## config.mk

```make
export PLATFORM = ihp-sg13g2
export DESIGN_NAME = dw_window_scheduler_flat
export DESIGN_NICKNAME = d
export VERILOG_FILES = /design/src/rtl/dw_pkg.sv /design/src/rtl/dw_window_scheduler_if.sv /design/src/rtl/dw_pixel_counter.sv /design/src/rtl/dw_window_scheduler.sv /design/src/flat_wrapper.sv
export SDC_FILE = /design/constraint.sdc
export NUM_CORES = 1
export LEC_CHECK = 0
export ABC_CLOCK_PERIOD_IN_PS = 2400
export BUFFER_PORTS_ARGS = -buffer_cell sg13g2_buf_2
export CORE_ASPECT_RATIO = 1.75
export CORE_MARGIN = 20
export CORE_UTILIZATION = 53
export CTS_CLUSTER_DIAMETER = 120
export DETAILED_ROUTE_END_ITERATION = 7
export GPL_TIMING_DRIVEN = 0
export HOLD_SLACK_MARGIN = 0.1
export PLACE_DENSITY = 0.87
export SLEW_MARGIN = 10
export SYNTH_ARGS = -nofsm -noshare
export SYNTH_HDL_FRONTEND = slang
export SYNTH_SLANG_ARGS = --single-unit
```

## constraint.sdc

```tcl
create_clock -name clk -period 2.4 [get_ports clk]
set_clock_uncertainty 0.1 [all_clocks]
set_input_delay 0.72 -clock clk [delete_from_list [all_inputs] [get_ports clk]]
set_output_delay 0.72 -clock clk [all_outputs]
set_load 0.01 [all_outputs]
```

## src/rtl/dw_pkg.sv

```systemverilog
// Shared types and constants for the depthwise-conv window scheduler.
// Holds the FSM state encoding and the last-channel-group test.
package dw_pkg;

  localparam int CHANNEL_PARALLELISM = 4;
  localparam int MAX_CHANNEL         = 32;
  localparam int PADDING             = 1;
  localparam int CNT_W               = 8;

  typedef enum logic [2:0] {
    S_IDLE,
    S_INIT,
    S_WAIT_FILL,
    S_WAIT_FIRST,
    S_ISSUE,
    S_WAIT_WIN,
    S_DONE
  } state_t;

  // True when the group at `sel` is the final one for `channel`. The ">=" form
  // also terminates a pixel if an illegal non-multiple channel count slips in.
  function automatic logic last_group(input logic [CNT_W-1:0] sel,
                                      input logic [CNT_W-1:0] channel,
                                      input int unsigned      step = CHANNEL_PARALLELISM);
    logic [CNT_W:0] nxt;
    nxt = {1'b0, sel} + (CNT_W+1)'(step);
    return nxt >= {1'b0, channel};
  endfunction

endpackage

```

## src/rtl/dw_window_scheduler_if.sv

```systemverilog
// Control bundle between the layer controller / pixel window / DSU and the
// scheduler. The scheduler takes the slave side.
interface dw_window_scheduler_if;
  import dw_pkg::*;

  logic             start;
  logic [CNT_W-1:0] input_size;
  logic [CNT_W-1:0] channel;
  logic             init_buffer_done;
  logic             win_first;
  logic             win_done;
  logic             dsu_ready;

  logic             init_buffer;
  logic             depthwise_en;
  logic             first_cycle;
  logic [CNT_W-1:0] depth_channel_sel;
  logic             feat_valid;
  logic [CNT_W-1:0] out_h;
  logic [CNT_W-1:0] out_w;
  logic             busy;
  logic             layer_done;

  modport master (
    output start, input_size, channel, init_buffer_done, win_first, win_done, dsu_ready,
    input  init_buffer, depthwise_en, first_cycle, depth_channel_sel, feat_valid,
           out_h, out_w, busy, layer_done
  );

  modport slave (
    input  start, input_size, channel, init_buffer_done, win_first, win_done, dsu_ready,
    output init_buffer, depthwise_en, first_cycle, depth_channel_sel, feat_valid,
           out_h, out_w, busy, layer_done
  );
endinterface

```

## src/rtl/dw_pixel_counter.sv

```systemverilog
// Raster-order output pixel counter (out_w fastest) with a last-pixel flag.
// Output side equals the unpadded input side, so bounds compare against size-1.
module dw_pixel_counter
  import dw_pkg::*;
(
  input  logic             clk,
  input  logic             rst_n,
  input  logic             clear,
  input  logic             advance,
  input  logic [CNT_W-1:0] size,
  output logic [CNT_W-1:0] out_h,
  output logic [CNT_W-1:0] out_w,
  output logic             last_pixel
);

  logic [CNT_W-1:0] size_m1;

  assign size_m1    = size - CNT_W'(1);
  assign last_pixel = (out_h == size_m1) && (out_w == size_m1);

  // NOTE: registers are written with <= so every flop samples pre-edge values.
  always_ff @(posedge clk or negedge rst_n) begin
    if (!rst_n) begin
      out_h <= '0;
      out_w <= '0;
    end else if (clear) begin
      out_h <= '0;
      out_w <= '0;
    end else if (advance) begin
      if (out_w == size_m1) begin
        out_w <= '0;
        out_h <= out_h + CNT_W'(1);
      end else begin
        out_w <= out_w + CNT_W'(1);
      end
    end
  end

endmodule

```

## src/rtl/dw_window_scheduler.sv

```systemverilog
// Depthwise pixel-window sequencer: fills the layer window, then steps output
// pixels in raster order and channel groups within each pixel toward the DSU.
module dw_window_scheduler
  import dw_pkg::*;
#(
  parameter int DATA_WIDTH          = 16,
  parameter int CHANNEL_PARALLELISM = 4,
  parameter int MAX_CHANNEL         = 32
) (
  input logic                  clk,
  input logic                  rst_n,
  dw_window_scheduler_if.slave bus
);

  if (DATA_WIDTH < 1 || CHANNEL_PARALLELISM < 1 || MAX_CHANNEL > 255) begin : g_bad_params
    $error("dw_window_scheduler: illegal parameter set");
  end

  state_t           state_q, state_d;
  logic [CNT_W-1:0] size_q;
  logic [CNT_W-1:0] chan_q;
  logic [CNT_W-1:0] sel_q;
  logic             seen_low_q;
  logic             feat_valid_q;

  logic             accept;
  logic             last_grp;
  logic             last_pixel;
  logic             cnt_clear;
  logic             cnt_advance;
  logic             params_bad;

  assign accept     = (state_q == S_ISSUE) && bus.dsu_ready;
  assign last_grp   = last_group(sel_q, chan_q, CHANNEL_PARALLELISM);
  assign params_bad = (bus.channel == '0) || (bus.input_size == '0) ||
                      (bus.channel > CNT_W'(MAX_CHANNEL));

  dw_pixel_counter u_pixel_counter (
    .clk        (clk),
    .rst_n      (rst_n),
    .clear      (cnt_clear),
    .advance    (cnt_advance),
    .size       (size_q),
    .out_h      (bus.out_h),
    .out_w      (bus.out_w),
    .last_pixel (last_pixel)
  );

  // NOTE: every signal driven here gets a default first, so no path can infer a latch.
  always_comb begin
    state_d     = state_q;
    cnt_clear   = 1'b0;
    cnt_advance = 1'b0;
    unique case (state_q)
      S_IDLE: begin
        if (bus.start) begin
          cnt_clear = 1'b1;
          state_d   = params_bad ? S_DONE : S_INIT;
        end
      end
      S_INIT:       state_d = S_WAIT_FILL;
      S_WAIT_FILL:  if (bus.init_buffer_done) state_d = S_WAIT_FIRST;
      S_WAIT_FIRST: if (bus.win_first)        state_d = S_ISSUE;
      S_ISSUE: begin
        if (accept && last_grp) begin
          if (last_pixel) begin
            state_d = S_DONE;
          end else begin
            cnt_advance = 1'b1;
            state_d     = S_WAIT_WIN;
          end
        end
      end
      // win_done still reflects the previous pixel on entry; only a low-then-high
      // sequence proves the window has actually moved on.
      S_WAIT_WIN:   if (seen_low_q && bus.win_done) state_d = S_ISSUE;
      S_DONE:       state_d = S_IDLE;
      default:      state_d = S_IDLE;
    endcase
  end

  always_ff @(posedge clk or negedge rst_n) begin
    if (!rst_n) begin
      state_q      <= S_IDLE;
      size_q       <= '0;
      chan_q       <= '0;
      sel_q        <= '0;
      seen_low_q   <= 1'b0;
      feat_valid_q <= 1'b0;
    end else begin
      state_q      <= state_d;
      feat_valid_q <= accept;

      if (state_q == S_IDLE && bus.start) begin
        size_q <= bus.input_size;
        chan_q <= bus.channel;
        sel_q  <= '0;
      end else if (accept) begin
        sel_q <= last_grp ? '0 : sel_q + CNT_W'(CHANNEL_PARALLELISM);
      end

      if (state_q != S_WAIT_WIN) seen_low_q <= 1'b0;
      else if (!bus.win_done)    seen_low_q <= 1'b1;
    end
  end

  assign bus.init_buffer       = (state_q == S_INIT);
  assign bus.depthwise_en      = accept && (sel_q == '0);
  assign bus.first_cycle       = accept && last_grp;
  assign bus.depth_channel_sel = sel_q;
  assign bus.feat_valid        = feat_valid_q;
  assign bus.busy              = (state_q != S_IDLE);
  assign bus.layer_done        = (state_q == S_DONE);

endmodule

```

## src/flat_wrapper.sv

```systemverilog
// flat-port wrapper written by rule: the top's interface ports become plain ports
module dw_window_scheduler_flat import dw_pkg::*;
#(
  parameter int DATA_WIDTH          = 16,
  parameter int CHANNEL_PARALLELISM = 4,
  parameter int MAX_CHANNEL         = 32
)
  (clk, rst_n, bus_start, bus_input_size, bus_channel, bus_init_buffer_done, bus_win_first, bus_win_done, bus_dsu_ready, bus_init_buffer, bus_depthwise_en, bus_first_cycle, bus_depth_channel_sel, bus_feat_valid, bus_out_h, bus_out_w, bus_busy, bus_layer_done);
  dw_window_scheduler_if bus_i ();
  input logic clk;
  input logic rst_n;
  input wire logic [$bits(bus_i.start)-1:0] bus_start;
  input wire logic [$bits(bus_i.input_size)-1:0] bus_input_size;
  input wire logic [$bits(bus_i.channel)-1:0] bus_channel;
  input wire logic [$bits(bus_i.init_buffer_done)-1:0] bus_init_buffer_done;
  input wire logic [$bits(bus_i.win_first)-1:0] bus_win_first;
  input wire logic [$bits(bus_i.win_done)-1:0] bus_win_done;
  input wire logic [$bits(bus_i.dsu_ready)-1:0] bus_dsu_ready;
  output wire logic [$bits(bus_i.init_buffer)-1:0] bus_init_buffer;
  output wire logic [$bits(bus_i.depthwise_en)-1:0] bus_depthwise_en;
  output wire logic [$bits(bus_i.first_cycle)-1:0] bus_first_cycle;
  output wire logic [$bits(bus_i.depth_channel_sel)-1:0] bus_depth_channel_sel;
  output wire logic [$bits(bus_i.feat_valid)-1:0] bus_feat_valid;
  output wire logic [$bits(bus_i.out_h)-1:0] bus_out_h;
  output wire logic [$bits(bus_i.out_w)-1:0] bus_out_w;
  output wire logic [$bits(bus_i.busy)-1:0] bus_busy;
  output wire logic [$bits(bus_i.layer_done)-1:0] bus_layer_done;
  assign bus_i.start = bus_start;
  assign bus_i.input_size = bus_input_size;
  assign bus_i.channel = bus_channel;
  assign bus_i.init_buffer_done = bus_init_buffer_done;
  assign bus_i.win_first = bus_win_first;
  assign bus_i.win_done = bus_win_done;
  assign bus_i.dsu_ready = bus_dsu_ready;
  assign bus_init_buffer = bus_i.init_buffer;
  assign bus_depthwise_en = bus_i.depthwise_en;
  assign bus_first_cycle = bus_i.first_cycle;
  assign bus_depth_channel_sel = bus_i.depth_channel_sel;
  assign bus_feat_valid = bus_i.feat_valid;
  assign bus_out_h = bus_i.out_h;
  assign bus_out_w = bus_i.out_w;
  assign bus_busy = bus_i.busy;
  assign bus_layer_done = bus_i.layer_done;
  dw_window_scheduler #(.DATA_WIDTH(DATA_WIDTH), .CHANNEL_PARALLELISM(CHANNEL_PARALLELISM), .MAX_CHANNEL(MAX_CHANNEL)) u_core (.clk(clk), .rst_n(rst_n), .bus(bus_i));
endmodule
```

==> results by group, run 1 <==
Run status
  • Status: complete, no violations

Setup path
  • CP max FO: 3
  • Kind of start point of the critical path: primary input
  • Worst Path Arrival: 1.53 ns
  • Endpoint type of the worst setup path: primary output
  • Data required time at the worst endpoint: 1.58 ns
  • Critical path type: primary input to primary output

Drt
  • Router iterations before antenna repair: 5
  • Wire length per cell after detailed routing: 27.1 um
  • Via/cell ratio: around 6.7
  • Total detailed-routing wirelength: about 13,000 um
  • Routed wire length on Metal4: 1380 um
  • Antenna Nets Post-Route: 0
  • Number of vias in the routed layout: between 3,000 and 4,000
  • Starting DRT DRC Count: 338
  • Metal3 wire len: approximately 4700 um
  • Metal2 wire length: 6630 um
  • Residual DRC count: 0

Synthesis
  • Xor/xnor cell area share of the yosys netlist: 4.27%
  • Number of register bits inferred by synthesis: 43
  • Netlist Area Pre-Place: about 0.0054 sq mm
  • Fraction of the yosys area taken by sequential cells: 38.8%
  • Share of the synthesized area in compound gates (AO/OA/AOI/OAI): 14.2%
  • Synth area leader: sg13g2_dfrbpq_1
  • Post-synthesis instance total: ~370
  • Number of warnings reported in the yosys synthesis log: 1
  • Dominant combinational cell family by area after synthesis: simple AND/OR/NAND/NOR gates
  • Post-synthesis average cell area: 14.6 sq um
  • Number of different library cells in the post-synthesis netlist: 33
  • Area fraction in and, or, nand and nor cells after synthesis: 30.7%
  • Share of cell area taken by muxes after synthesis: 6.68%
  • Synth top area share: 38.8%
  • Cell types occupying the most area after synthesis: sg13g2_dfrbpq_1, sg13g2_mux2_1, sg13g2_o21ai_1

Timing
  • Setup-failing EPs final: 0
  • Setup repair after global routing missed its margin: true
  • Accumulated negative setup slack: 0 ns
  • Highest clock rate: 425 MHz
  • Final Hold Viols: 0
  • Final cycle utilization of the critical path: a little over nine tenths
  • Slew HR: 85.0%
  • Post-route worst setup slack: roughly 0.048 ns
  • Final hold slack: 0.219 ns
  • Period minus WS final: 2.35 ns
  • Pins over their fanout limit: 0
  • Slew at the pin closest to its max-slew limit: between 0.3 and 0.4 ns
  • Max-slew violation count: 0

Final layout
  • Synth-to-layout area growth: 17.5%
  • Diodes inserted: 0
  • Fraction of final layout cells with drive strength greater than 1: a little under a fifth
  • Net count reported at finish: around 490
  • Most used cells in the layout excluding fill and tap cells: sg13g2_buf_2, sg13g2_dfrbpq_1, sg13g2_buf_1
  • Count of placed standard cells in the final layout, fillers left out: about 470
  • Post-route design area: 0.00639 sq mm
  • Most common cell after layout, fill and taps aside: sg13g2_buf_2

Pwr
  • Part of the power in the clock network: 10.8%
  • Worst IR Drop VDD: 8590 uV
  • Power density over the cells: 459 mW/mm^2
  • Switching power summed over all nets: 995 uW
  • Leak Pwr: 248 nW
  • Sequential share of power: 48.0%
  • Internal power of the cells: 1.93 mW
  • Fraction of power spent switching nets: 34.0%
  • Power share of the combinational group: around 41%

Min path
  • Worst hold path type: flop to flop

CTS
  • TritonCTS clock tree: built
  • CTS root buffer: sg13g2_buf_4
  • Max H-tree Level: 3
  • Number of buffers on the longest clock path: 2
  • Source-to-sink clock delay at the later pin of the worst-skew pair: 0.24 ns
  • Number of buffers inserted during clock tree synthesis: 9
  • Num Clock Sinks: 43
  • CTS Hold Buffers Added: 0
  • Reg clk slew, reported paths: 0.04 ns

Global routing
  • Wire length of the first global-routing pass: 19,600 um
  • Via count of the first global-routing pass: 2,992
  • Total routing resource utilization after global routing: 8.66%
  • Initial antenna violation count: 0
  • GR Overflow Total: 0
  • Largest net degree at the start of global routing: 9

Placed design
  • Final RePlAce weighted congestion: around 0.52
  • Buffers on Ports: 50
  • Post-Place Cells: between 400 and 500
  • Post-detail-place hpwl: 9830 um
  • Placed instance area: between 0.006 and 0.007 sq mm
  • Worst slack at placement: -0.0470 ns

Floorplan
  • Initial cell density of the core: 55.4%
  • Chip Width: about 120 um
  • I/O Pins: 53
  • CORE AREA: 0.00981 sq mm
  • Die boundary height: around 170 um
  • FP Rows: 34
  • Number of tap cells added at floorplan: 0
  • Full die area: 0.0203 sq mm

Flow run
  • Max-cap violations: 0
[power by group through the flow]
stage	logic [mW]	registers [mW]	clock network, mW
6_report	1.21	1.41	0.316
4_1_cts	1.17	1.40	0.320
3_3_place_gp	1.02	1.42	0
3_5_place_dp	1.14	1.41	0
5_1_grt	1.32	1.43	0.347
2_1_floorplan	0.809	1.39	0
[cells in the mapped netlist, drive strengths merged]
library cell  count
a22oi            10
a21oi            15
or4               5
inv              22
or2               4
nand3b            2
nor2             32
nand2b            9
tielo             1
nor3             18
mux2             20
buf              17
dfrbpq           43
xor2              8
and4              2
and2             19
xnor2             8
nor2b            14
or3               4
a21o              4
nand4            13
and3              2
nand2            30
nand3             7
o21ai            35
nor4             17
a221oi           11
[registers in the layout (all words and copies together), names as in the netlist]
signal / cells
u_core.u_pixel_counter.out_w: 8
u_core.chan_q: 8
u_core.seen_low_q: 1
u_core.u_pixel_counter.out_h: 8
u_core.bus.depth_channel_sel: 6
u_core.size_q: 8
u_core.bus.feat_valid: 1
u_core.state_q: 3
[critical path, stage by stage]
cell            delay (ns)
sg13g2_buf_2          0.06
sg13g2_nand4_1        0.09
sg13g2_buf_2          0.11
sg13g2_nor4_2         0.09
sg13g2_a21oi_1        0.06
sg13g2_a21o_2         0.15
sg13g2_inv_1          0.05
sg13g2_buf_4          0.10
sg13g2_buf_2          0.08
[routing by layer]
metal	up-vias	share of wire (%)	track usage (%)
Metal1	1564	-	-
Metal2	1415	52	24.3
Metal3	198	37	11.1
Metal4	2	11	1.11
Metal5	-	0.23	0
[area by class of cell]
| type | instances | area (sq um) |
|---|---|---|
| Fill cell | 511 | 3420 |
| Buffer | 16 | 183 |
| Timing Repair Buffer | 85 | 737 |
| Clock inverter | 5 | 27.2 |
| Sequential cell | 43 | 2110 |
| Inverter | 22 | 122 |
| Multi-Input combinational cell | 289 | 3060 |
| Clock buffer | 9 | 131 |
| Tie cell | 2 | 14.5 |
[kinds of logic (layout without fill, tap and decap cells)]
logic type | after synthesis | count (layout)
simple gates | 178 | 178
compound gates | 75 | 75
flops | 43 | 43
buf+inv | 39 | 137
mux | 20 | 20
xor+xnor | 16 | 16
other cells | 1 | 2
[timing repair]
| action | CTS | global route |
|---|---|---|
| endpoints found under the hold margin | 0 | 0 |
| resized for setup | 11 | 7 |
| setup endpoints to repair | 1 | 1 |
| cloned | 0 | 0 |
| pin swaps | 3 | 7 |
| setup buffers | 5 | 5 |
[per-stage QoR]
step / util (%) / total power [mW]
4_1_cts: 64.3 / 2.89
6_report: 65.1 / 2.93
3_3_place_gp: 60.1 / 2.44
3_5_place_dp: 62.0 / 2.55
5_1_grt: 65.1 / 3.10
2_1_floorplan: - / 2.20
[worst paths after layout]
path                                                  from                               to  slack (ns)  depth (start not counted)
min                                      u_core.seen_low_q                u_core.seen_low_q        0.22                          2
max reg2reg                u_core.bus.depth_channel_sel[2]  u_core.bus.depth_channel_sel[7]        0.35                         13
min in group asynchronous                            rst_n  u_core.u_pixel_counter.out_w[4]        0.75                          2
max                                          bus_dsu_ready                  bus_first_cycle        0.05                          9
max in group asynchronous                            rst_n                u_core.state_q[1]        1.00                          3
min reg2reg                              u_core.seen_low_q                u_core.seen_low_q        0.22                          2
Note: power is estimated with default switching activity, not from simulation.
==> run 2: changes to the inputs <==
--- a/config.mk
+++ b/config.mk
@@ -9,12 +9,12 @@
 export BUFFER_PORTS_ARGS = -buffer_cell sg13g2_buf_2
 export CORE_ASPECT_RATIO = 1.75
 export CORE_MARGIN = 20
-export CORE_UTILIZATION = 53
+export CORE_UTILIZATION = 58
 export CTS_CLUSTER_DIAMETER = 120
 export DETAILED_ROUTE_END_ITERATION = 7
 export GPL_TIMING_DRIVEN = 0
 export HOLD_SLACK_MARGIN = 0.1
-export PLACE_DENSITY = 0.87
+export PLACE_DENSITY = 0.93
 export SLEW_MARGIN = 10
 export SYNTH_ARGS = -nofsm -noshare
 export SYNTH_HDL_FRONTEND = slang
==> run 2 against run 1 <==
  * Total power rose by 0.64%
  * Sequential power barely moved
  * Critical endpoint unchanged
  * First-iteration DRC count fell by 9.2%
  * Utilization rose by 5.7 points
==> results by group, run 2 (synthesis gave the netlist of run 1 again) <==
Run status
  • Status: complete, no violations

Final layout
  • Fraction of final layout cells with drive strength greater than 1: 18.2%
  • Share of the core filled with cells: 70.8%
  • Synth-to-layout area growth: 18.5%
  • Diodes inserted: 0
  • Most used cells in the layout excluding fill and tap cells: sg13g2_buf_2, sg13g2_buf_1, sg13g2_dfrbpq_1
  • Net count reported at finish: 497
  • Count of placed standard cells in the final layout, fillers left out: about 480
  • Post-route design area: 0.00644 sq mm
  • Most common cell after layout, fill and taps aside: sg13g2_buf_2

Placed design
  • Final RePlAce weighted congestion: 0.519
  • Placed instance area: ~0.0061 sq mm
  • Post-detail-place hpwl: 9650 um
  • Buffers on Ports: 50
  • Worst slack at placement: -0.0308 ns
  • Post-Place Cells: around 450

Setup path
  • Worst reg2reg endpoint: u_core.bus.depth_channel_sel[7]
  • Kind of start point of the critical path: flop
  • Cells along the critical path: buf_8 -> and3_1 -> buf_8 -> xnor2_1 -> o21ai_1 -> a221oi_1 -> a21o_1 -> inv_2 -> buf_8
  • Delay of the slowest cell on the worst path: approximately 0.21 ns
  • Crit path top cell by count: sg13g2_buf_8
  • Register-to-Register Setup Slack: 0.36 ns
  • Worst Path Arrival: 1.49 ns
  • Endpoint type of the worst setup path: primary output
  • R2r worst-path depth: 12
  • Buffering stage count on the worst path with inverters included: 4
  • Data required time at the worst endpoint: 1.58 ns
  • Category of cells accounting for the largest share of critical-path delay: compound AO/OA/AOI/OAI gates
  • R2r startpoint: u_core.bus.depth_channel_sel[3]
  • CP max FO: 8
  • Critical path type: flop to primary output
  • Critical Path Slowest Stage Cell: sg13g2_dfrbpq_2

Pwr
  • Power density over the cells: 458 mW/mm^2
  • Final Power: 2.95 mW
  • Leak Pwr: 205 nW
  • Worst IR Drop VDD: 5140 uV

Global routing
  • Initial antenna violation count: 0
  • Largest net degree at the start of global routing: 9
  • Via count of the first global-routing pass: 2,879
  • GR Overflow Total: 0
  • Total routing resource utilization after global routing: 9.21%
  • Wire length of the first global-routing pass: 19,200 um

Drt
  • Total detailed-routing wirelength: 12,600 um
  • Via/cell ratio: approximately 6.7
  • Routed wire length on Metal4: slightly below 1000 um
  • Antenna Nets Post-Route: 0
  • Number of vias in the routed layout: 3,215
  • Wire length per cell after detailed routing: 26.4 um
  • Uppermost routed layer: Metal4
  • Metal2 wire length: 6680 um
  • Starting DRT DRC Count: 307
  • Router iterations before antenna repair: 4
  • Residual DRC count: 0
  • Metal3 wire len: 4920 um

Floorplan
  • Chip Width: 113 um
  • I/O Pins: between 50 and 60
  • Number of tap cells added at floorplan: 0
  • FP Rows: 33
  • Initial cell density of the core: about three fifths
  • Full die area: 0.0190 sq mm
  • CORE AREA: 0.00910 sq mm
  • Die boundary height: 168 um

Timing
  • Post-route worst setup slack: 0.0896 ns
  • Final cycle utilization of the critical path: 96.3%
  • Highest clock rate: 433 MHz
  • Max-slew violation count: 0
  • Slew HR: 85.2%
  • Pins over their fanout limit: 0
  • Setup-failing EPs final: 0
  • Final hold slack: between 0.2 and 0.25 ns
  • Slew at the pin closest to its max-slew limit: 0.372 ns
  • Final Hold Viols: 0
  • Accumulated negative setup slack: 0 ns
  • Period minus WS final: 2.31 ns

CTS
  • Number of buffers on the longest clock path: 2
  • CTS Hold Buffers Added: 0
  • Number of buffers inserted during clock tree synthesis: 9
  • TritonCTS clock tree: built
  • Max H-tree Level: 3
  • Reg clk slew, reported paths: 0.05 ns
  • Source-to-sink clock delay at the later pin of the worst-skew pair: 0.24 ns
  • CTS root buffer: sg13g2_buf_4
  • Num Clock Sinks: 43

Min path
  • Hold Startpoint: u_core.seen_low_q
  • Worst Hold Endpoint: u_core.seen_low_q
  • Worst hold path depth: 2
  • Worst hold path type: flop to flop

Flow run
  • Max-cap violations: 0
-- run 2: cell count changes in the layout (fill, tap and decap cells not counted), moves of 2 or more --
cell / delta
sg13g2_buf_1: +8
sg13g2_buf_2: -2
sg13g2_dfrbpq_1: -2
sg13g2_dfrbpq_2: +2
-- run 2: metal layers --
layer | vias up | GRT usage [%]
Metal2 | 1457 | 26.4
Metal3 | 186 | 11.8
Metal4 | 0 | 0.373
Metal1 | 1572 | -
Metal5 | - | 0
-- run 2: layout make-up --
type	instances	area [sq um]
buffer	15	169
fill	435	2660
clock inverter	5	27.2
inverter	22	123
tie	2	14.5
sequential	43	2110
multi-input combinational	289	3060
timing repair buffer	92	800
clock buffer	9	131
-- run 2: power breakdown --
group	switching, mW	internal, mW
clock network	0.170	0.144
logic	0.678	0.548
registers	0.150	1.26
total	0.997	1.95
-- run 2: worst max-delay path by stage --
| stage | start | to | cells after the start |
|---|---|---|---|
| 2_1_floorplan | bus_dsu_ready | bus_first_cycle | 6 |
| 3_3_place_gp | bus_dsu_ready | bus_first_cycle | 8 |
| 3_5_place_dp | bus_dsu_ready | bus_first_cycle | 8 |
| 4_1_cts | u_core.bus.depth_channel_sel[3] | bus_first_cycle | 11 |
| 5_1_grt | u_core.bus.depth_channel_sel[3] | bus_first_cycle | 9 |
| 6_report | u_core.bus.depth_channel_sel[3] | bus_first_cycle | 9 |
-- run 2: tightest hold or removal path: stages (launching register included) --
cell	delay, ns
sg13g2_dfrbpq_1	0.19
sg13g2_nor2b_1	0.06
sg13g2_nor3_1	0.04
-- run 2: what timing repair did --
item / 4_1_cts / 5_1_grt
pin swaps: 2 / 8
endpoints found under the setup margin: 1 / 1
gates cloned: 0 / 0
setup buffers: 3 / 14
gates resized for setup: 10 / 12
==> run 3: changes to the inputs <==
--- a/config.mk
+++ b/config.mk
@@ -14,8 +14,9 @@
 export DETAILED_ROUTE_END_ITERATION = 7
 export GPL_TIMING_DRIVEN = 0
 export HOLD_SLACK_MARGIN = 0.1
-export PLACE_DENSITY = 0.93
+export PLACE_DENSITY = 0.94
 export SLEW_MARGIN = 10
 export SYNTH_ARGS = -nofsm -noshare
 export SYNTH_HDL_FRONTEND = slang
+export SYNTH_HIERARCHICAL = 1
 export SYNTH_SLANG_ARGS = --single-unit
==> run 3 against run 2 <==
  * Fmax shrank 2.8%
  * Clock-buffer cell count did not move
  * Setup slack worse by 0.067 ns
  * Non-clock buffer count up 14
  * Utilization increased by 4.9 points
  * Total power fell by 1.1%
  * First-iteration DRC count is 14% lower
  * Flip-flop and latch count stayed put
  * Synthesized cell count decreased by 8.6%
  * Synthesized area decreased by 2.4%
  * Sequential power hardly changed
  * Clock power fell by 3%
==> results by group, run 3 <==
Synthesis
  • Post-synthesis instance total: 340
  • Most used standard cell by instance count after synthesis: sg13g2_dfrbpq_1
  • Xor/xnor cell area share of the yosys netlist: just under 5%
  • Number of different library cells in the post-synthesis netlist: 35
  • Dominant register cell in the synthesized netlist: sg13g2_dfrbpq_1
  • Dominant combinational cell family by area after synthesis: simple AND/OR/NAND/NOR gates
  • Netlist Area Pre-Place: 0.00531 sq mm
  • Share of cell area taken by muxes after synthesis: under 10%
  • Number of warnings reported in the yosys synthesis log: 5
  • Cell types occupying the most area after synthesis: sg13g2_dfrbpq_1, sg13g2_mux2_1, sg13g2_o21ai_1
  • Post-synthesis average cell area: roughly 16 sq um
  • Share of the synthesized area in compound gates (AO/OA/AOI/OAI): 11.7%
  • Top cell types by occurrence after synthesis: sg13g2_dfrbpq_1, sg13g2_nor2_1, sg13g2_mux2_1, sg13g2_o21ai_1, sg13g2_nor2b_1
  • Fraction of the yosys area taken by sequential cells: 39.7%
  • Area fraction in and, or, nand and nor cells after synthesis: between 20% and 30%
  • Synth area leader: sg13g2_dfrbpq_1
  • Synth top area share: between 30% and 40%
  • Number of register bits inferred by synthesis: 43

Placed design
  • Post-detail-place hpwl: 8860 um
  • Buffers on Ports: 50
  • Post-Place Cells: 417
  • Final RePlAce weighted congestion: between 0.5 and 0.6

Floorplan
  • Number of tap cells added at floorplan: 0
  • Die boundary height: 167 um
  • CORE AREA: 0.00871 sq mm
  • Chip Width: 112 um
  • Initial cell density of the core: around three fifths
  • I/O Pins: 53
  • Full die area: 0.0187 sq mm
  • FP Rows: 32

Drt
  • Metal3 wire len: 4030 um
  • Via/cell ratio: ~6.5
  • Routed wire length on Metal4: 1230 um
  • Router iterations before antenna repair: 4
  • Wire length per cell after detailed routing: 25.7 um
  • Antenna Nets Post-Route: 0
  • Starting DRT DRC Count: 264
  • Metal2 wire length: 6430 um
  • Total detailed-routing wirelength: 11,700 um
  • Number of vias in the routed layout: 2,968
  • Residual DRC count: 0

Timing
  • Pins over their fanout limit: 0
  • Final cycle utilization of the critical path: 99.1%
  • Period minus WS final: between 2 and 2.5 ns
  • Setup-failing EPs final: 0
  • Final Hold Viols: 0
  • Final hold slack: 0.223 ns
  • Highest clock rate: 421 MHz
  • Slew HR: between 80 and 90%
  • Max-slew violation count: 0
  • Setup repair after global routing missed its margin: true
  • Slew at the pin closest to its max-slew limit: 0.328 ns

Pwr
  • Worst IR Drop VDD: around 4600 uV
  • Power share of the combinational group: a little over two fifths
  • Internal power of the cells: 2.03 mW
  • Power density over the cells: 443 mW/mm^2
  • Part of the power in the clock network: 10.5%
  • Switching power summed over all nets: roughly 880 uW
  • Leak Pwr: 188 nW
  • Sequential share of power: a little under half
  • Fraction of power spent switching nets: a little under a third

Setup path
  • Register-to-Register Setup Slack: 0.10 ns
  • R2r worst-path depth: 18
  • Kind of start point of the critical path: flop
  • R2r startpoint: u_core/size_q[0]
  • Endpoint type of the worst setup path: primary output
  • Worst reg2reg endpoint: u_core/u_pixel_counter/out_h[7]
  • Critical path type: flop to primary output
  • Worst Path Arrival: ~1.6 ns
  • CP max FO: 7
  • Data required time at the worst endpoint: 1.58 ns

CTS
  • Number of buffers on the longest clock path: 2
  • Number of buffers inserted during clock tree synthesis: 9
  • CTS Hold Buffers Added: 0
  • Num Clock Sinks: 43
  • Max H-tree Level: 3
  • Source-to-sink clock delay at the later pin of the worst-skew pair: 0.24 ns
  • Reg clk slew, reported paths: about 0.050 ns
  • CTS root buffer: sg13g2_buf_4
  • TritonCTS clock tree: built

Final layout
  • Synth-to-layout area growth: 24.1%
  • Sequential cell area: about 0.0021 sq mm
  • Net count reported at finish: 476
  • Layout filler cell count: 348
  • Most common cell after layout, fill and taps aside: sg13g2_buf_2
  • Diodes inserted: 0
  • Count of placed standard cells in the final layout, fillers left out: 456
  • Area of combinational cells with multiple inputs: 0.00292 sq mm
  • Most used cells in the layout excluding fill and tap cells: sg13g2_buf_2, sg13g2_buf_1, sg13g2_dfrbpq_1
  • Fraction of final layout cells with drive strength greater than 1: 23.9%

Global routing
  • Largest net degree at the start of global routing: 9
  • Total routing resource utilization after global routing: about 8.3%
  • GR Overflow Total: 0
  • Wire length of the first global-routing pass: 17,100 um
  • Initial antenna violation count: 0
  • Via count of the first global-routing pass: 2,542

Run status
  • Status: complete, no violations

Min path
  • Hold Startpoint: u_core/chan_q[1]
  • Worst hold path type: flop to flop
  • Worst hold path depth: 1
  • Worst Hold Endpoint: u_core/chan_q[1]

Flow run
  • Max-cap violations: 0
==> run 3: cell count changes after synthesis, sizes merged, moves of 4 or more <==
cell | previous run | this run
a221oi | 11 | 6
a22oi | 10 | 6
and2 | 19 | 13
and3 | 2 | 7
inv | 22 | 13
mux2 | 20 | 29
nand2 | 30 | 12
nand2b | 9 | 14
nand3 | 7 | 16
nand4 | 13 | 6
nor2b | 14 | 18
nor4 | 17 | 5
o21ai | 35 | 26
==> run 3: per-layer routing <==
| layer | vias up | part of all wire (%) | track usage, % |
|---|---|---|---|
| Metal2 | 1314 | 55 | 24.4 |
| Metal5 | - | 0.12 | 0 |
| Metal3 | 197 | 34 | 9.90 |
| Metal1 | 1453 | - | - |
| Metal4 | 4 | 11 | 0.807 |
==> run 3: worst max path at each step <==
stage                                    startpoint                               to  slack [ns]  cells past startpoint
floorplan                             bus_dsu_ready  u_core/u_pixel_counter/out_h[7]        0.20                     10
global placement                   u_core/size_q[5]  u_core/u_pixel_counter/out_h[7]       -0.09                     15
detailed placement                 u_core/size_q[0]  u_core/u_pixel_counter/out_h[7]       -0.42                     18
CTS                                   bus_dsu_ready                  bus_first_cycle       0.003                      8
global route        u_core/bus.depth_channel_sel[2]                  bus_first_cycle       -0.08                     12
finish              u_core/bus.depth_channel_sel[3]                  bus_first_cycle        0.02                     10
==> run 3: repair_timing <==
| action | CTS | global route |
|---|---|---|
| gates resized for setup | 30 | 23 |
| setup endpoints to repair | 19 | 8 |
| pin swaps | 10 | 16 |
| setup buffers | 7 | 19 |
==> run 3: cells by family (layout without fill, tap and decap cells) <==
family                 count (synthesis)  after routing
flip-flops                            43             43
AND/OR/NAND/NOR                      155            155
other                                  1              2
multiplexers                          29             29
AO/OA/AOI/OAI                         61             61
XOR/XNOR                              18             18
buffers and inverters                 33            148
==> run 3: worst max-delay path, cell delays in order (launching register included) <==
cell and delay (ns):
sg13g2_dfrbpq_2 0.21, sg13g2_buf_8 0.08, sg13g2_and3_2 0.15, sg13g2_and2_2 0.13, sg13g2_and2_2 0.12, sg13g2_a221oi_1 0.07, sg13g2_a221oi_1 0.18, sg13g2_buf_4 0.14
sg13g2_buf_16 0.07, sg13g2_and2_1 0.08, sg13g2_buf_2 0.08
==> run 3: through the flow <==
stage / TNS (ns) / cell area [sq um] / setup slack (ns) / power, mW / utilization (%)
global placement: -0.161 / 5770 / -0.0937 / 2.31 / 66.2
detailed placement: -3.68 / 5950 / -0.423 / 2.42 / 68.4
floorplan: 0 / 5310 / 0.204 / 2.11 / -
global route: -0.0885 / 6590 / -0.0780 / 3.07 / 75.6
CTS: 0 / 6280 / 0.00349 / 2.77 / 72.1
finish: 0 / 6590 / 0.0224 / 2.92 / 75.6
==> run 3: area by class of cell <==
cell class / instances / area share [%]
inverter: 13 / 1.07
clock inverter: 5 / 0.413
multi-input combinational: 263 / 44.3
tie: 2 / 0.220
timing repair buffer: 102 / 16.0
clock buffer: 9 / 1.98
sequential: 43 / 32.1
buffer: 19 / 3.91
==> run 3: power by group through the flow <==
stage          sequential [mW]  combinational (mW)  clock [mW]
6_report                  1.38                1.23       0.306
4_1_cts                   1.37                1.09       0.309
2_1_floorplan             1.34               0.765           0
3_3_place_gp              1.38               0.930           0
3_5_place_dp              1.38                1.04           0
5_1_grt                   1.40                1.33       0.342
